==> src/rtl/led_display_row_scheduler.sv <==
// led_display_row_scheduler: fetches one row pair per scan line, hands it to the shift driver, then blanks and lights the panel.
// Ports: clk_in/reset_in clock and sync active-high reset; enable_in scan enable; brightness_in on-time in cycles;
// fb_rd_* frame-buffer read request/response; row_valid_out/row_out/row_ready_in/latch_in shift-driver handshake;
// row_addr_out panel address lines; oe_n_out panel output enable (active low); frame_done_out end-of-frame pulse.
module led_display_row_scheduler #(
    parameter int NUM_ROW_ADDR = 16,
    parameter int ROW_ADDR_W = $clog2(NUM_ROW_ADDR),
    parameter int BLANK_CYCLES = 4,
    parameter int ROW_W = 384
) (
    input  logic                  clk_in,
    input  logic                  reset_in,
    input  logic                  enable_in,
    input  logic [7:0]            brightness_in,
    output logic                  fb_rd_req_out,
    output logic [ROW_ADDR_W-1:0] fb_rd_addr_out,
    input  logic                  fb_rd_valid_in,
    input  logic [ROW_W-1:0]      fb_rd_data_in,
    output logic                  row_valid_out,
    output logic [ROW_W-1:0]      row_out,
    input  logic                  row_ready_in,
    input  logic                  latch_in,
    output logic [ROW_ADDR_W-1:0] row_addr_out,
    output logic                  oe_n_out,
    output logic                  frame_done_out
);
    typedef enum logic [2:0] {IDLE, FETCH, WAIT_DATA, SEND, WAIT_LATCH, BLANK, DISPLAY} state_t;
    localparam logic [7:0] BLANK_INIT = 8'(BLANK_CYCLES - 1);
    localparam logic [ROW_ADDR_W-1:0] LAST_ROW = ROW_ADDR_W'(NUM_ROW_ADDR - 1);
    state_t state_q, state_d;
    logic [ROW_ADDR_W-1:0] row_ptr_q, row_ptr_d, row_addr_q, row_addr_d;
    logic [7:0] cnt_q, cnt_d;
    logic [ROW_W-1:0] row_buf_q, row_buf_d;
    logic oe_n_q, oe_n_d, frame_done_q, frame_done_d;
    logic advance, wrap;
    always_comb begin
        state_d = state_q;
        row_ptr_d = row_ptr_q;
        row_addr_d = row_addr_q;
        cnt_d = cnt_q;
        row_buf_d = row_buf_q;
        frame_done_d = 1'b0;
        advance = 1'b0;
        wrap = row_ptr_q == LAST_ROW;
        case (state_q)
            IDLE: state_d = enable_in ? FETCH : IDLE;
            FETCH: state_d = WAIT_DATA;
            WAIT_DATA: if (fb_rd_valid_in) begin
                row_buf_d = fb_rd_data_in;
                state_d = SEND;
            end
            SEND: state_d = row_ready_in ? WAIT_LATCH : SEND;
            WAIT_LATCH: if (latch_in) begin
                state_d = BLANK;
                row_addr_d = row_ptr_q;
                cnt_d = BLANK_INIT;
            end
            BLANK: if (cnt_q != 8'd0) cnt_d = cnt_q - 8'd1;
                else if (brightness_in != 8'd0) begin
                    state_d = DISPLAY;
                    cnt_d = brightness_in - 8'd1;
                end else advance = 1'b1;
            DISPLAY: if (cnt_q != 8'd0) cnt_d = cnt_q - 8'd1;
                else advance = 1'b1;
            default: state_d = IDLE;
        endcase
        if (advance) begin
            row_ptr_d = wrap ? '0 : row_ptr_q + 1'b1;
            frame_done_d = wrap;
            state_d = enable_in ? FETCH : IDLE;
        end
        // oe_n is a flop decoded from the next state so the panel enable never glitches
        oe_n_d = state_d != DISPLAY;
    end
    always_ff @(posedge clk_in) begin
        if (reset_in) begin
            state_q <= IDLE;
            row_ptr_q <= '0;
            row_addr_q <= '0;
            cnt_q <= '0;
            row_buf_q <= '0;
            oe_n_q <= 1'b1;
            frame_done_q <= 1'b0;
        end else begin
            state_q <= state_d;
            row_ptr_q <= row_ptr_d;
            row_addr_q <= row_addr_d;
            cnt_q <= cnt_d;
            row_buf_q <= row_buf_d;
            oe_n_q <= oe_n_d;
            frame_done_q <= frame_done_d;
        end
    end
    // row_ptr only moves on row advance, so it doubles as the held read address
    assign fb_rd_req_out = state_q == FETCH;
    assign fb_rd_addr_out = row_ptr_q;
    assign row_valid_out = state_q == SEND && row_ready_in;
    assign row_out = row_buf_q;
    assign row_addr_out = row_addr_q;
    assign oe_n_out = oe_n_q;
    assign frame_done_out = frame_done_q;
endmodule

==> config.mk <==
export PLATFORM = asap7
export DESIGN_NAME = led_display_row_scheduler
export DESIGN_NICKNAME = d
export VERILOG_FILES = /design/src/rtl/led_display_row_scheduler.sv
export SDC_FILE = /design/constraint.sdc
export NUM_CORES = 1
export LEC_CHECK = 0
export CAP_MARGIN = 5
export CORE_AREA = 1 1 26.5 26.7
export CORNER = BC
export DETAILED_ROUTE_END_ITERATION = 16
export DIE_AREA = 0 0 27.5 27.7
export DONT_BUFFER_PORTS = 1
export PLACE_DENSITY = 0.56
export SETUP_SLACK_MARGIN = 30.0
export SYNTH_ARGS = -nofsm -noshare
export SYNTH_HDL_FRONTEND = slang
export SYNTH_SLANG_ARGS = --single-unit
==> constraint.sdc <==
# times in ps, capacitances in fF
create_clock -name clk_in -period 380 [get_ports clk_in]
set_input_delay 76 -clock clk_in [delete_from_list [all_inputs] [get_ports clk_in]]
set_output_delay 76 -clock clk_in [all_outputs]
set_load 0.5 [all_outputs]
After elaboration in Yosys (flattened, before gate mapping). Index checks and enable logic that the tools add are counted.

Register bits after elaboration: 405. Latch bits: 0. RAM bits: 0. ROM bits: 0. Output and inout port bits: 396. Logic and storage cells: 49. Memories kept: 0.

Add/sub/neg operators: 3. $mul: 0. Divide/modulo/power cells: 0. $lt $le $gt $ge: 0. Equality and inequality tests: 11. Shifts and indexed selects: 0. Multiplexer cells: 18. Bitwise operators: 1. Reductions and logical operators: 9.

Operators by type and width (count): 8-bit two-way mux (4); 8-bit case mux with 3 select lines (1); 3-bit case mux with 7 select lines (1); 3-bit two-way mux (6); 8-bit nonzero test (2); 8-bit by 1-bit subtractor with 8-bit output (second input constant) (2); 3-bit equality test (second input constant) (3); 3-bit by 2-bit equality test with 1-bit output (second input constant) (2); 3-bit inequality test (second input constant) (2); 4-bit by 1-bit adder with 4-bit output (second input constant) (1); 4-bit equality test (second input constant) (1); 1-bit two-way mux (4); 4-bit two-way mux (1); 2-bit inequality test (second input constant) (2); 2-bit AND reduction (2); 4-bit AND reduction (1); 3-bit by 1-bit equality test with 1-bit output (second input constant) (1); 3-bit zero test (1); 3-bit nonzero test (1); 1-bit case mux with 2 select lines (1); 2-bit OR reduction (1); 1-bit logical AND (1); 1-bit inverter (1).

Depth between registers and ports, before layout. Gate-level depths: netlist of run 1.

Depth in word-level cells: 6. Gate-level depth with buffers: 9.

Least setup slack after synthesis of run 1. OpenSTA, ideal clock, no wires.

Path type: input to register. From: input brightness_in[2]. To: register oe_n_q, in the netlist oe_n_out. Setup time: 15.2 ps. Data arrival time: 215.9 ps. Required time: 364.8 ps. Slack: 148.9 ps. Cell stages on the path: 7. Buffers on the path: 2. Cells stage by stage: OR4x1 > BUFx6f > OR2x6 > AO211x2 > OA211x2 > BUFx6f > NAND2x2.

Longest elaborated chain between the ends: 6. Elaborated cells between the ends (all ways): 9.

RTL lines: start: declaration (RTL line 14) `input logic [7:0] brightness_in,`; 8-bit nonzero test * (RTL line 59) `else if (brightness_in != 8'd0) begin`; 3-bit two-way mux / 1-bit two-way mux (equally long branches) (RTL line 59); 3-bit two-way mux / 1-bit two-way mux (equally long branches) (RTL line 58) `BLANK: if (cnt_q != 8'd0) cnt_d = cnt_q - 8'd1;`; 3-bit case mux with 7 select lines / 1-bit case mux with 2 select lines (equally long branches) (RTL line 45) `case (state_q)`; 3-bit two-way mux * (RTL line 67) `if (advance) begin`; 3-bit inequality test * (RTL line 73) `oe_n_d = state_d != DISPLAY;`; end signal: assignment (RTL line 90) `oe_n_q <= oe_n_d;`; end: declaration (RTL line 34) `logic oe_n_q, oe_n_d, frame_done_q, frame_done_d;`.

Mark *: on every way between the ends. The rest lies on a longest branch, timed or not. A chain may end at the register's enable or synchronous reset.

Worst setup path in the final report of run 1.
From: register state_q[0]. To: register row_buf_q[192], in the netlist row_out[192].

Longest elaborated chain between the ends: 2.

RTL lines: start: declaration (RTL line 30) `state_t state_q, state_d;`; start signal: assignment (RTL line 85) `state_q <= state_d;`; 3-bit by 2-bit equality test with 1-bit output (RTL line 45); 2-bit AND reduction (no source line); end signal: assignment (RTL line 89) `row_buf_q <= row_buf_d;`; end: declaration (RTL line 33) `logic [ROW_W-1:0] row_buf_q, row_buf_d;`.

No other way between the ends.

==> results of run 1 <==
area by class of cell:
cell class	count	area (um^2)	area share, %
Inverter	404	17.7	6.97
Clock buffer	33	8.69	3.42
Sequential cell	405	118	46.4
Timing Repair Buffer	121	10.4	4.08
Multi-Input combinational cell	881	91.2	35.9
Tap cell	236	6.88	2.71
Clock inverter	7	1.33	0.522
metal layers:
metal,up-vias,share of wire (%),global-route usage (%),routed length [um]
M2,8026,32,18.0,2030
M5,2,11,5.24,698
M6,0,0,0,0
M7,-,0,0,0
M1,5854,-,-,-
M4,534,16,6.66,1010
M3,1286,40,15.9,2500
cells in the mapped netlist:
cell and instances:
OR3x1 5, OR2x6 1, NAND2x1 397, INVx2 2, NAND2x2 2, OR4x1 2
AND2x2 7, AO21x1 4, AO32x1 2, OA31x2 1, XOR2x2 1, NOR2x1 1
AO211x2 1, OR4x2 1, AO221x1 2, AND3x1 12, OR2x4 1, BUFx6f 26
AND4x1 3, INVx1 402, AND5x1 2, AO33x2 1, OA21x2 7, BUFx2 97
AOI211x1 2, OAI21x1 10, OR5x1 1, BUFx4f 2, AOI21x1 4, NOR3x1 1
DFFHQNx1 405, OR3x2 2, OR2x2 4, AND2x4 1, OA211x2 393, AND4x2 1
AOI221x1 2, XNOR2x2 7, BUFx3 12
path summary, 6_finish.rpt:
check | start | end | slack (ps) | cells past startpoint
worst min-delay path | fb_rd_data_in[30] | row_out[30] | 5 | 1
worst min register to register | fb_rd_addr_out[3] | fb_rd_addr_out[3] | 49 | 2
worst max-delay path | state_q[0] | row_out[192] | 103 | 5
worst max register to register | state_q[0] | row_out[192] | 103 | 5
registers in the layout, indices dropped and copies added (netlist names):
signal	flops
row_addr_out	4
frame_done_out	1
fb_rd_addr_out	4
row_out	384
state_q	3
oe_n_out	1
cnt_q	8
through the flow:
step,instances,cell area [um^2]
3_5_place_dp,1968,239
3_3_place_gp,1968,239
5_1_grt,2087,254
6_report,2087,254
2_1_floorplan,1827,239
4_1_cts,2087,254
cell families (layout without fill, tap and decap cells):
group	count (synthesis)	count (layout)	share of synthesized area (%)
flops	405	405	49.4
buf+inv	541	565	12.5
simple gates	444	444	16.5
xor+xnor	8	8	0.537
compound gates	429	429	21.1
power groups by stage:
| stage | Sequential (mW) | Clock (mW) | Combinational (mW) |
|---|---|---|---|
| after global placement | 1.93 | 0 | 0.434 |
| after CTS | 1.88 | 1.26 | 0.460 |
| after floorplan | 1.92 | 0 | 0.411 |
| after detailed placement | 1.93 | 0 | 0.438 |
| after global routing | 1.88 | 1.29 | 0.484 |
| final | 1.88 | 1.24 | 0.458 |
worst max-delay path: cells and delay by family, from the launching register on:
kind	cells	cell delay (ps)
compound gates	1	21
buf+inv	1	44
flops	1	64
simple gates	3	88
==> impl_metrics.json, run 1 <==
{
  "status": "finished, final reports clean",
  "fin_crit_sh_pct": 72.9,
  "period_needed_ps": 277,
  "setup_viol_count_final": 0,
  "core_area_um2": 646,
  "port_buffers": 0,
  "grt_pass1_vias": 14500,
  "ir_drop_mv": 5.45,
  "grt.total_usage_pct": 9.18,
  "cts_buffers": 22,
  "max_stage_delay_ps": 64,
  "p_per_area_nw_per_um2": 14100,
  "syn_area_um2": 239,
  "cp_slowest_cell": "DFFHQNx1",
  "yosysTopAreaCell": "DFFHQNx1",
  "hp-class": "in2reg",
  "cell_internal_pwr_mw": 2.68,
  "root_buffer": "BUFx8",
  "area_growth_pct": 6.35,
  "fin_util_pct": 39.4,
  "power_mw": 3.58,
  "synth_top_area_share_pct": 49.4,
  "gp_congestion": 0.595,
  "rsz0062_at_grt": "no",
  "dieArea_um2": 762,
  "cts.sink_count": 405,
  "synth.distinct_cells": 39,
  "avgSynthCellArea_um2": 0.131,
  "place_hpwl_mm": 4.83,
  "relSlewSlack_pct": 59.8,
  "worstSetupEndpointType": "flop",
  "p_sw_share_pct": 25.1,
  "preCtsSetupSlack_ps": 107,
  "vias": 15700,
  "mostFrequentLayoutCell": "DFFHQNx1",
  "post-cts-setup-buffer-count": 0,
  "yosys_warnings": 1,
  "viasPerCell": 7.52,
  "htree_levels": 1,
  "layout.nets": 2233,
  "path_clk_slew_ps": 20,
  "die_x_um": 27.5,
  "antenna_cells": 0,
  "drt-initial-drc-count": 422,
  "yosysSeqAreaShare_pct": 49.4,
  "crit_chain": "NAND2x1, OR3x4, BUFx6f, NAND2x1, OA211x2",
  "drv_cap": 0,
  "start_kind": "flop",
  "grt_first_pass_wirelength_mm": 8.87,
  "fp.dieH_um": 27.7,
  "hold_slack_ps": 5.24,
  "p_sw_mw": 0.900,
  "setup_ws_ps": 103,
  "core.rowCount": 94,
  "p_leak_nw": 157,
  "crit_arrival_ps": 338,
  "postSynthCellCount": 1827,
  "cp_max_fo": 46,
  "ios": 794,
  "finalSetupTns_ps": 0,
  "initial_core_util_pct": 37.0,
  "comb_power_share_pct": 12.8,
  "required_ps": 441,
  "hold_violations": 0,
  "report.final.slew_viol_count": 0,
  "grt_overflow": 0,
  "crit_top_cell": "NAND2x1",
  "fill_cells": 3005,
  "clk_path_buf_depth": 3,
  "cts_resized": 0,
  "worst_pin_slew_ps": 129,
  "drtAntennaViolNets": 0,
  "max_freq_mhz": 3610,
  "hold_buffers": 79,
  "clkPwrFrac_pct": 34.7,
  "critPathKind": "reg2reg",
  "final_cell_mix": "DFFHQNx1 (405), INVx1 (401), NAND2x1 (397)",
  "yosys-top-cells-area": "DFFHQNx1 (49%), OA211x2 (19%), NAND2x1 (15%), INVx1 (7.4%), BUFx2 (3.0%)",
  "synth_fp_nets": 2225,
  "dr.pass1.iters": 4,
  "wl_per_cell_um": 2.99,
  "drc": 0,
  "seq_power_share_pct": 52.5,
  "clk_latency_ps": 77,
  "cts_tree": "built",
  "grt_max_degree": 66,
  "clock_skew_ps": 10.7,
  "drive_above_1_share_pct": 32.2,
  "synth_seq_cells": 405,
  "drt-total-wl_mm": 6.24
}
Power figures use the tool's default switching activity.
==> run 2: changes to the inputs <==
- PLACE_DENSITY: 0.56 -> 0.58
- clock period: 380 -> 250 ps (I/O delays scaled with it)
==> run 2 against run 1 <==
Against the previous run: cell count up 34%; global-route usage grew 0.47 points; critical path depth grew 1; critical endpoint is now row_out[31]; clock power grew 57%; critical path type unchanged; count of clock-buffer cells in the layout rose by 1; utilization increased by 8.2 points; register-to-register slack worse by 87 ps; first-iteration DRC count grew 5.9%.
==> impl_metrics.json, run 2 (synthesis gave the netlist of run 1 again) <==
{
  "status": "finished, final reports clean",
  "max_freq_mhz": 4270,
  "wl_m3_mm": 3.10,
  "fp.dieH_um": 27.7,
  "hold_start": "fb_rd_data_in[235]",
  "crit_chain": "INVx2, OR3x4, BUFx10, NAND2x1, OA211x2, BUFx2",
  "critPathKind": "reg2reg",
  "p_sw_mw": 1.45,
  "dr.pass1.iters": 6,
  "cts.sink_count": 405,
  "r2r-start": "state_q[2]",
  "ios": 794,
  "clk_latency_ps": 74,
  "dieArea_um2": 762,
  "antenna_cells": 0,
  "grt.total_usage_pct": 9.65,
  "grt_overflow": 0,
  "drv_cap": 0,
  "worst_pin_slew_ps": 102,
  "min_to": "row_out[235]",
  "wl_per_cell_um": 2.47,
  "rsz0062_at_grt": "yes",
  "layout.nets": 2941,
  "cts_tree": "built",
  "cp_slowest_cell": "DFFHQNx2",
  "hold_slack_ps": 4.99,
  "core_area_um2": 646,
  "mostFrequentLayoutCell": "BUFx2",
  "core.rowCount": 94,
  "grt_first_pass_wirelength_mm": 9.44,
  "htree_levels": 1,
  "clkPwrFrac_pct": 33.7,
  "area_growth_pct": 28.4,
  "required_ps": 312,
  "fin_util_pct": 47.6,
  "rrSetupSlack_ps": 16,
  "worstSetupEndpointType": "flop",
  "period_needed_ps": 234,
  "report.final.slew_viol_count": 0,
  "grt_max_degree": 68,
  "p_leak_nw": 193,
  "path_clk_slew_ps": 18,
  "start_kind": "flop",
  "cp_max_fo": 65,
  "final_cell_mix": "BUFx2 (777), DFFHQNx1 (404), INVx1 (400)",
  "fin_crit_sh_pct": 93.8,
  "die_x_um": 27.5,
  "cp.buffers_inverters": 3,
  "crit_arrival_ps": 296,
  "seq_power_share_pct": 49.3,
  "place_area_um2": 239,
  "hold_violations": 0,
  "drt-total-wl_mm": 6.89,
  "root_buffer": "BUFx8",
  "max_stage_delay_ps": 50,
  "cts_buffers": 22,
  "gp_congestion": 0.614,
  "ir_drop_mv": 6.39,
  "reg2regPathDepth": 6,
  "reg2reg_to": "row_out[31]",
  "cell_internal_pwr_mw": 4.34,
  "clk_path_buf_depth": 3,
  "setup_viol_count_final": 0,
  "comb_power_share_pct": 17.0,
  "p_per_area_nw_per_um2": 18900,
  "finalInstanceArea_um2": 307,
  "drive_above_1_share_pct": 51.1,
  "grt_pass1_vias": 16500,
  "place_hpwl_mm": 4.89,
  "drt-initial-drc-count": 447,
  "p_sw_share_pct": 25.0,
  "viasPerCell": 6.96,
  "port_buffers": 0,
  "drt-m2-wl_mm": 2.28,
  "clock_skew_ps": 11.1,
  "cp_top_family": "simple AND/OR/NAND/NOR gates",
  "drc": 0,
  "finalSetupTns_ps": 0,
  "largest_reg_flops": 384,
  "wl_m4_um": 922,
  "relSlewSlack_pct": 68.0,
  "hp-class": "in2reg",
  "hold_depth": 3,
  "initial_core_util_pct": 37.0,
  "vias": 19400,
  "drtAntennaViolNets": 0,
  "worstSetupStartpoint": "state_q[2]"
}
==> run 2: changes by cell type in the layout (fill, tap and decap cells not counted), moves of 2 or more <==
cell and change:
BUFx24 +2, INVx5 +2, BUFx10 +2, BUFx12f +2, BUFx2 +696, BUFx4f +2, CKINVDCx5p33 -3, BUFx3 +5
==> run 2: cell type report <==
| cell class | count | area [um^2] |
|---|---|---|
| Inverter | 404 | 17.8 |
| Timing Repair Buffer | 829 | 62.9 |
| Fill cell | 2750 | 339 |
| Tap cell | 236 | 6.88 |
| Clock buffer | 34 | 9.33 |
| Sequential cell | 405 | 118 |
| Clock inverter | 5 | 0.700 |
| Multi-Input combinational cell | 881 | 91.4 |
==> run 2: power by group through the flow <==
| stage | combinational [mW] | sequential (mW) | clock [mW] |
|---|---|---|---|
| floorplan | 0.625 | 2.92 | 0 |
| global placement | 0.668 | 2.94 | 0 |
| detailed placement | 0.673 | 2.94 | 0 |
| CTS | 0.837 | 2.86 | 1.96 |
| global route | 1.03 | 2.86 | 2.02 |
| finish | 0.983 | 2.86 | 1.95 |
==> run 2: timing repair <==
action | CTS | global route
cloned | 0 | 0
setup buffers | 2 | 2
gates resized for setup | 5 | 9
hold buffers | 404 | 371
pin swaps | 1 | 0
hold endpoints to repair | 393 | 288
setup endpoints to repair | 1 | 176
==> run 2: how the worst max path moves through the flow <==
stage	slack, ps	depth (start not counted)	to
after floorplan	45	7	oe_n_out
after global placement	34	6	row_out[275]
after detailed placement	34	6	row_out[316]
after CTS	21	4	row_valid_out
after global routing	12	6	row_out[31]
final	16	6	row_out[31]
==> run 2: per-layer routing <==
layer	GRT usage, %	share of wire [%]
M7	0	0
M6	0.145	0
M5	4.99	8.4
M4	5.28	13
M3	17.7	45
M2	19.8	33
==> run 2: metrics by stage <==
stage          cells  power (mW)  setup WS (ps)
2_1_floorplan   1827        3.54           44.9
3_3_place_gp    1976        3.61           34.3
3_5_place_dp    1976        3.61           33.9
4_1_cts         2421        5.66           21.4
5_1_grt         2794        5.92           11.8
6_report        2794        5.79           15.6
==> run 2: worst reg2reg max path, stage delays in order, from the launching register on <==
cell and delay, ps:
DFFHQNx2 50, INVx2 8, OR3x4 47, BUFx10 34
NAND2x1 48, OA211x2 22, BUFx2 13
==> run 3: changes to the inputs <==
- PLACE_DENSITY: 0.58 -> 0.56
- SETUP_SLACK_MARGIN: 30.0 -> 15.0
- clock period: 250 -> 300 ps (I/O delays scaled with it)
==> run 3 against run 2 <==
Against the previous run: cell count shrank 7.2%; via count shrank 6.3%; sequential cell count is the same; critical path depth shrank 1; cell area shrank 5.2%; clock skew grew 0.34 ps; critical path type unchanged; largest cell class unchanged; largest power group unchanged.
==> impl_metrics.json, run 3 (synthesis gave the netlist of run 1 again) <==
{
  "fp.dieH_um": 27.7,
  "p_leak_nw": 182,
  "drc": 0,
  "hp-class": "in2reg",
  "area_growth_pct": 21.7,
  "cp_slowest_cell": "OA211x2",
  "drt-total-wl_mm": 6.51,
  "rrSetupSlack_ps": 13,
  "drive_above_1_share_pct": 46.8,
  "r2r-start": "state_q[2]",
  "initial_core_util_pct": 37.0,
  "drtAntennaViolNets": 0,
  "hold_slack_ps": 4.69,
  "crit_arrival_ps": 352,
  "clk_latency_ps": 78,
  "worst_pin_slew_ps": 183,
  "rsz0062_at_grt": "no",
  "ir_drop_mv": 7.66,
  "dp.cells": 1962,
  "crit_chain": "INVx2, OR3x4, BUFx6f, OA211x2, BUFx2",
  "wl_m3_mm": 2.81,
  "grt_overflow": 0,
  "clk_path_buf_depth": 3,
  "grt_first_pass_wirelength_mm": 9.32,
  "start_kind": "flop",
  "core.rowCount": 94,
  "clock_skew_ps": 11.4,
  "htree_levels": 1,
  "drt-initial-drc-count": 530,
  "setup_viol_count_final": 0,
  "port_buffers": 0,
  "max_freq_mhz": 3480,
  "post-cts-setup-buffer-count": 0,
  "ios": 794,
  "fin_util_pct": 45.1,
  "cts_resized": 0,
  "layout.nets": 2741,
  "dr.pass1.iters": 4,
  "min_to": "row_out[207]",
  "layout.cells.non_filler": 2593,
  "largest_reg_flops": 384,
  "max_stage_delay_ps": 53,
  "drt-m2-wl_mm": 2.19,
  "root_buffer": "BUFx8",
  "cts_tree": "built",
  "grt_pass1_vias": 16300,
  "drv_cap": 0,
  "finalSetupTns_ps": 0,
  "final_cell_mix": "BUFx2 (596), DFFHQNx1 (405), INVx1 (401)",
  "p_per_area_nw_per_um2": 16200,
  "fin_crit_sh_pct": 95.8,
  "viasPerCell": 7.02,
  "grt_max_degree": 88,
  "hold_start": "fb_rd_data_in[207]",
  "cp_top_family": "buffers and inverters",
  "reg2regPathDepth": 5,
  "relSlewSlack_pct": 42.7,
  "cts_buffers": 22,
  "die_x_um": 27.5,
  "grt.total_usage_pct": 9.50,
  "worstSetupEndpointType": "flop",
  "wl_per_cell_um": 2.51,
  "status": "finished, final reports clean",
  "cp_max_fo": 87,
  "mostFrequentLayoutCell": "BUFx2",
  "critPathKind": "reg2reg",
  "fill_cells": 2943,
  "wl_m4_um": 913,
  "place_hpwl_mm": 4.79,
  "cp.buffers_inverters": 3,
  "cts.sink_count": 405,
  "antenna_cells": 0,
  "vias": 18200,
  "hold_buffers": 401,
  "core_area_um2": 646,
  "path_clk_slew_ps": 17,
  "report.final.slew_viol_count": 0,
  "gp_congestion": 0.592,
  "period_needed_ps": 287,
  "hold_depth": 2,
  "required_ps": 364,
  "dieArea_um2": 762,
  "reg2reg_to": "row_out[45]",
  "hold_violations": 0
}
## run 3: cell count changes in the layout (fill, tap and decap cells not counted), moves of 2 or more
| cell | previous run | this run |
|---|---|---|
| BUFx2 | 777 | 596 |
| BUFx3 | 31 | 22 |
| BUFx4f | 6 | 2 |
| BUFx12 | 2 | 5 |
| BUFx6f | 17 | 14 |
| BUFx10 | 2 | 0 |
| BUFx12f | 2 | 0 |
| BUFx24 | 3 | 1 |
| INVx3 | 4 | 2 |
| INVx5 | 2 | 0 |
## run 3: final cells by class
| class | count | area (um^2) | area share (%) |
|---|---|---|---|
| Inverter | 404 | 17.7 | 6.09 |
| Tap cell | 236 | 6.88 | 2.36 |
| Timing Repair Buffer | 629 | 47.2 | 16.2 |
| Clock inverter | 4 | 0.889 | 0.306 |
| Sequential cell | 405 | 118 | 40.6 |
| Clock buffer | 34 | 9.00 | 3.09 |
| Multi-Input combinational cell | 881 | 91.2 | 31.3 |
## run 3: report_power, final
group	switching (mW)	total, mW	internal [mW]	leakage, nW
sequential	0.107	2.38	2.27	66.4
combinational	0.335	0.757	0.421	106
clock	0.734	1.59	0.857	9.31
total	1.18	4.73	3.55	182
## run 3: how the worst max path moves through the flow
stage	startpoint	endpoint	slack, ps	cells after the start
after floorplan	brightness_in[2]	oe_n_out	85	7
after global placement	state_q[2]	row_out[113]	59	5
after detailed placement	state_q[2]	row_out[56]	57	5
after CTS	state_q[1]	row_valid_out	40	3
after global routing	state_q[2]	row_out[227]	32	7
final	state_q[2]	row_out[45]	13	5
## run 3: metrics by stage
stage	worst slack, ps	cell area, um^2	power [mW]
after detailed placement	57.5	238	3.00
after global placement	59.3	238	3.00
final	12.7	291	4.73
after floorplan	84.9	239	2.95
after global routing	31.8	291	4.84
after CTS	40.3	277	4.68
## run 3: metal layers
metal | part of all wire [%] | vias up | GRT usage (%)
M4 | 14 | 546 | 6.24
M5 | 9.1 | 0 | 4.50
M7 | 0 | - | 0
M6 | 0 | 0 | 0
M3 | 43 | 1468 | 17.4
M1 | - | 6868 | -
M2 | 34 | 9329 | 19.0
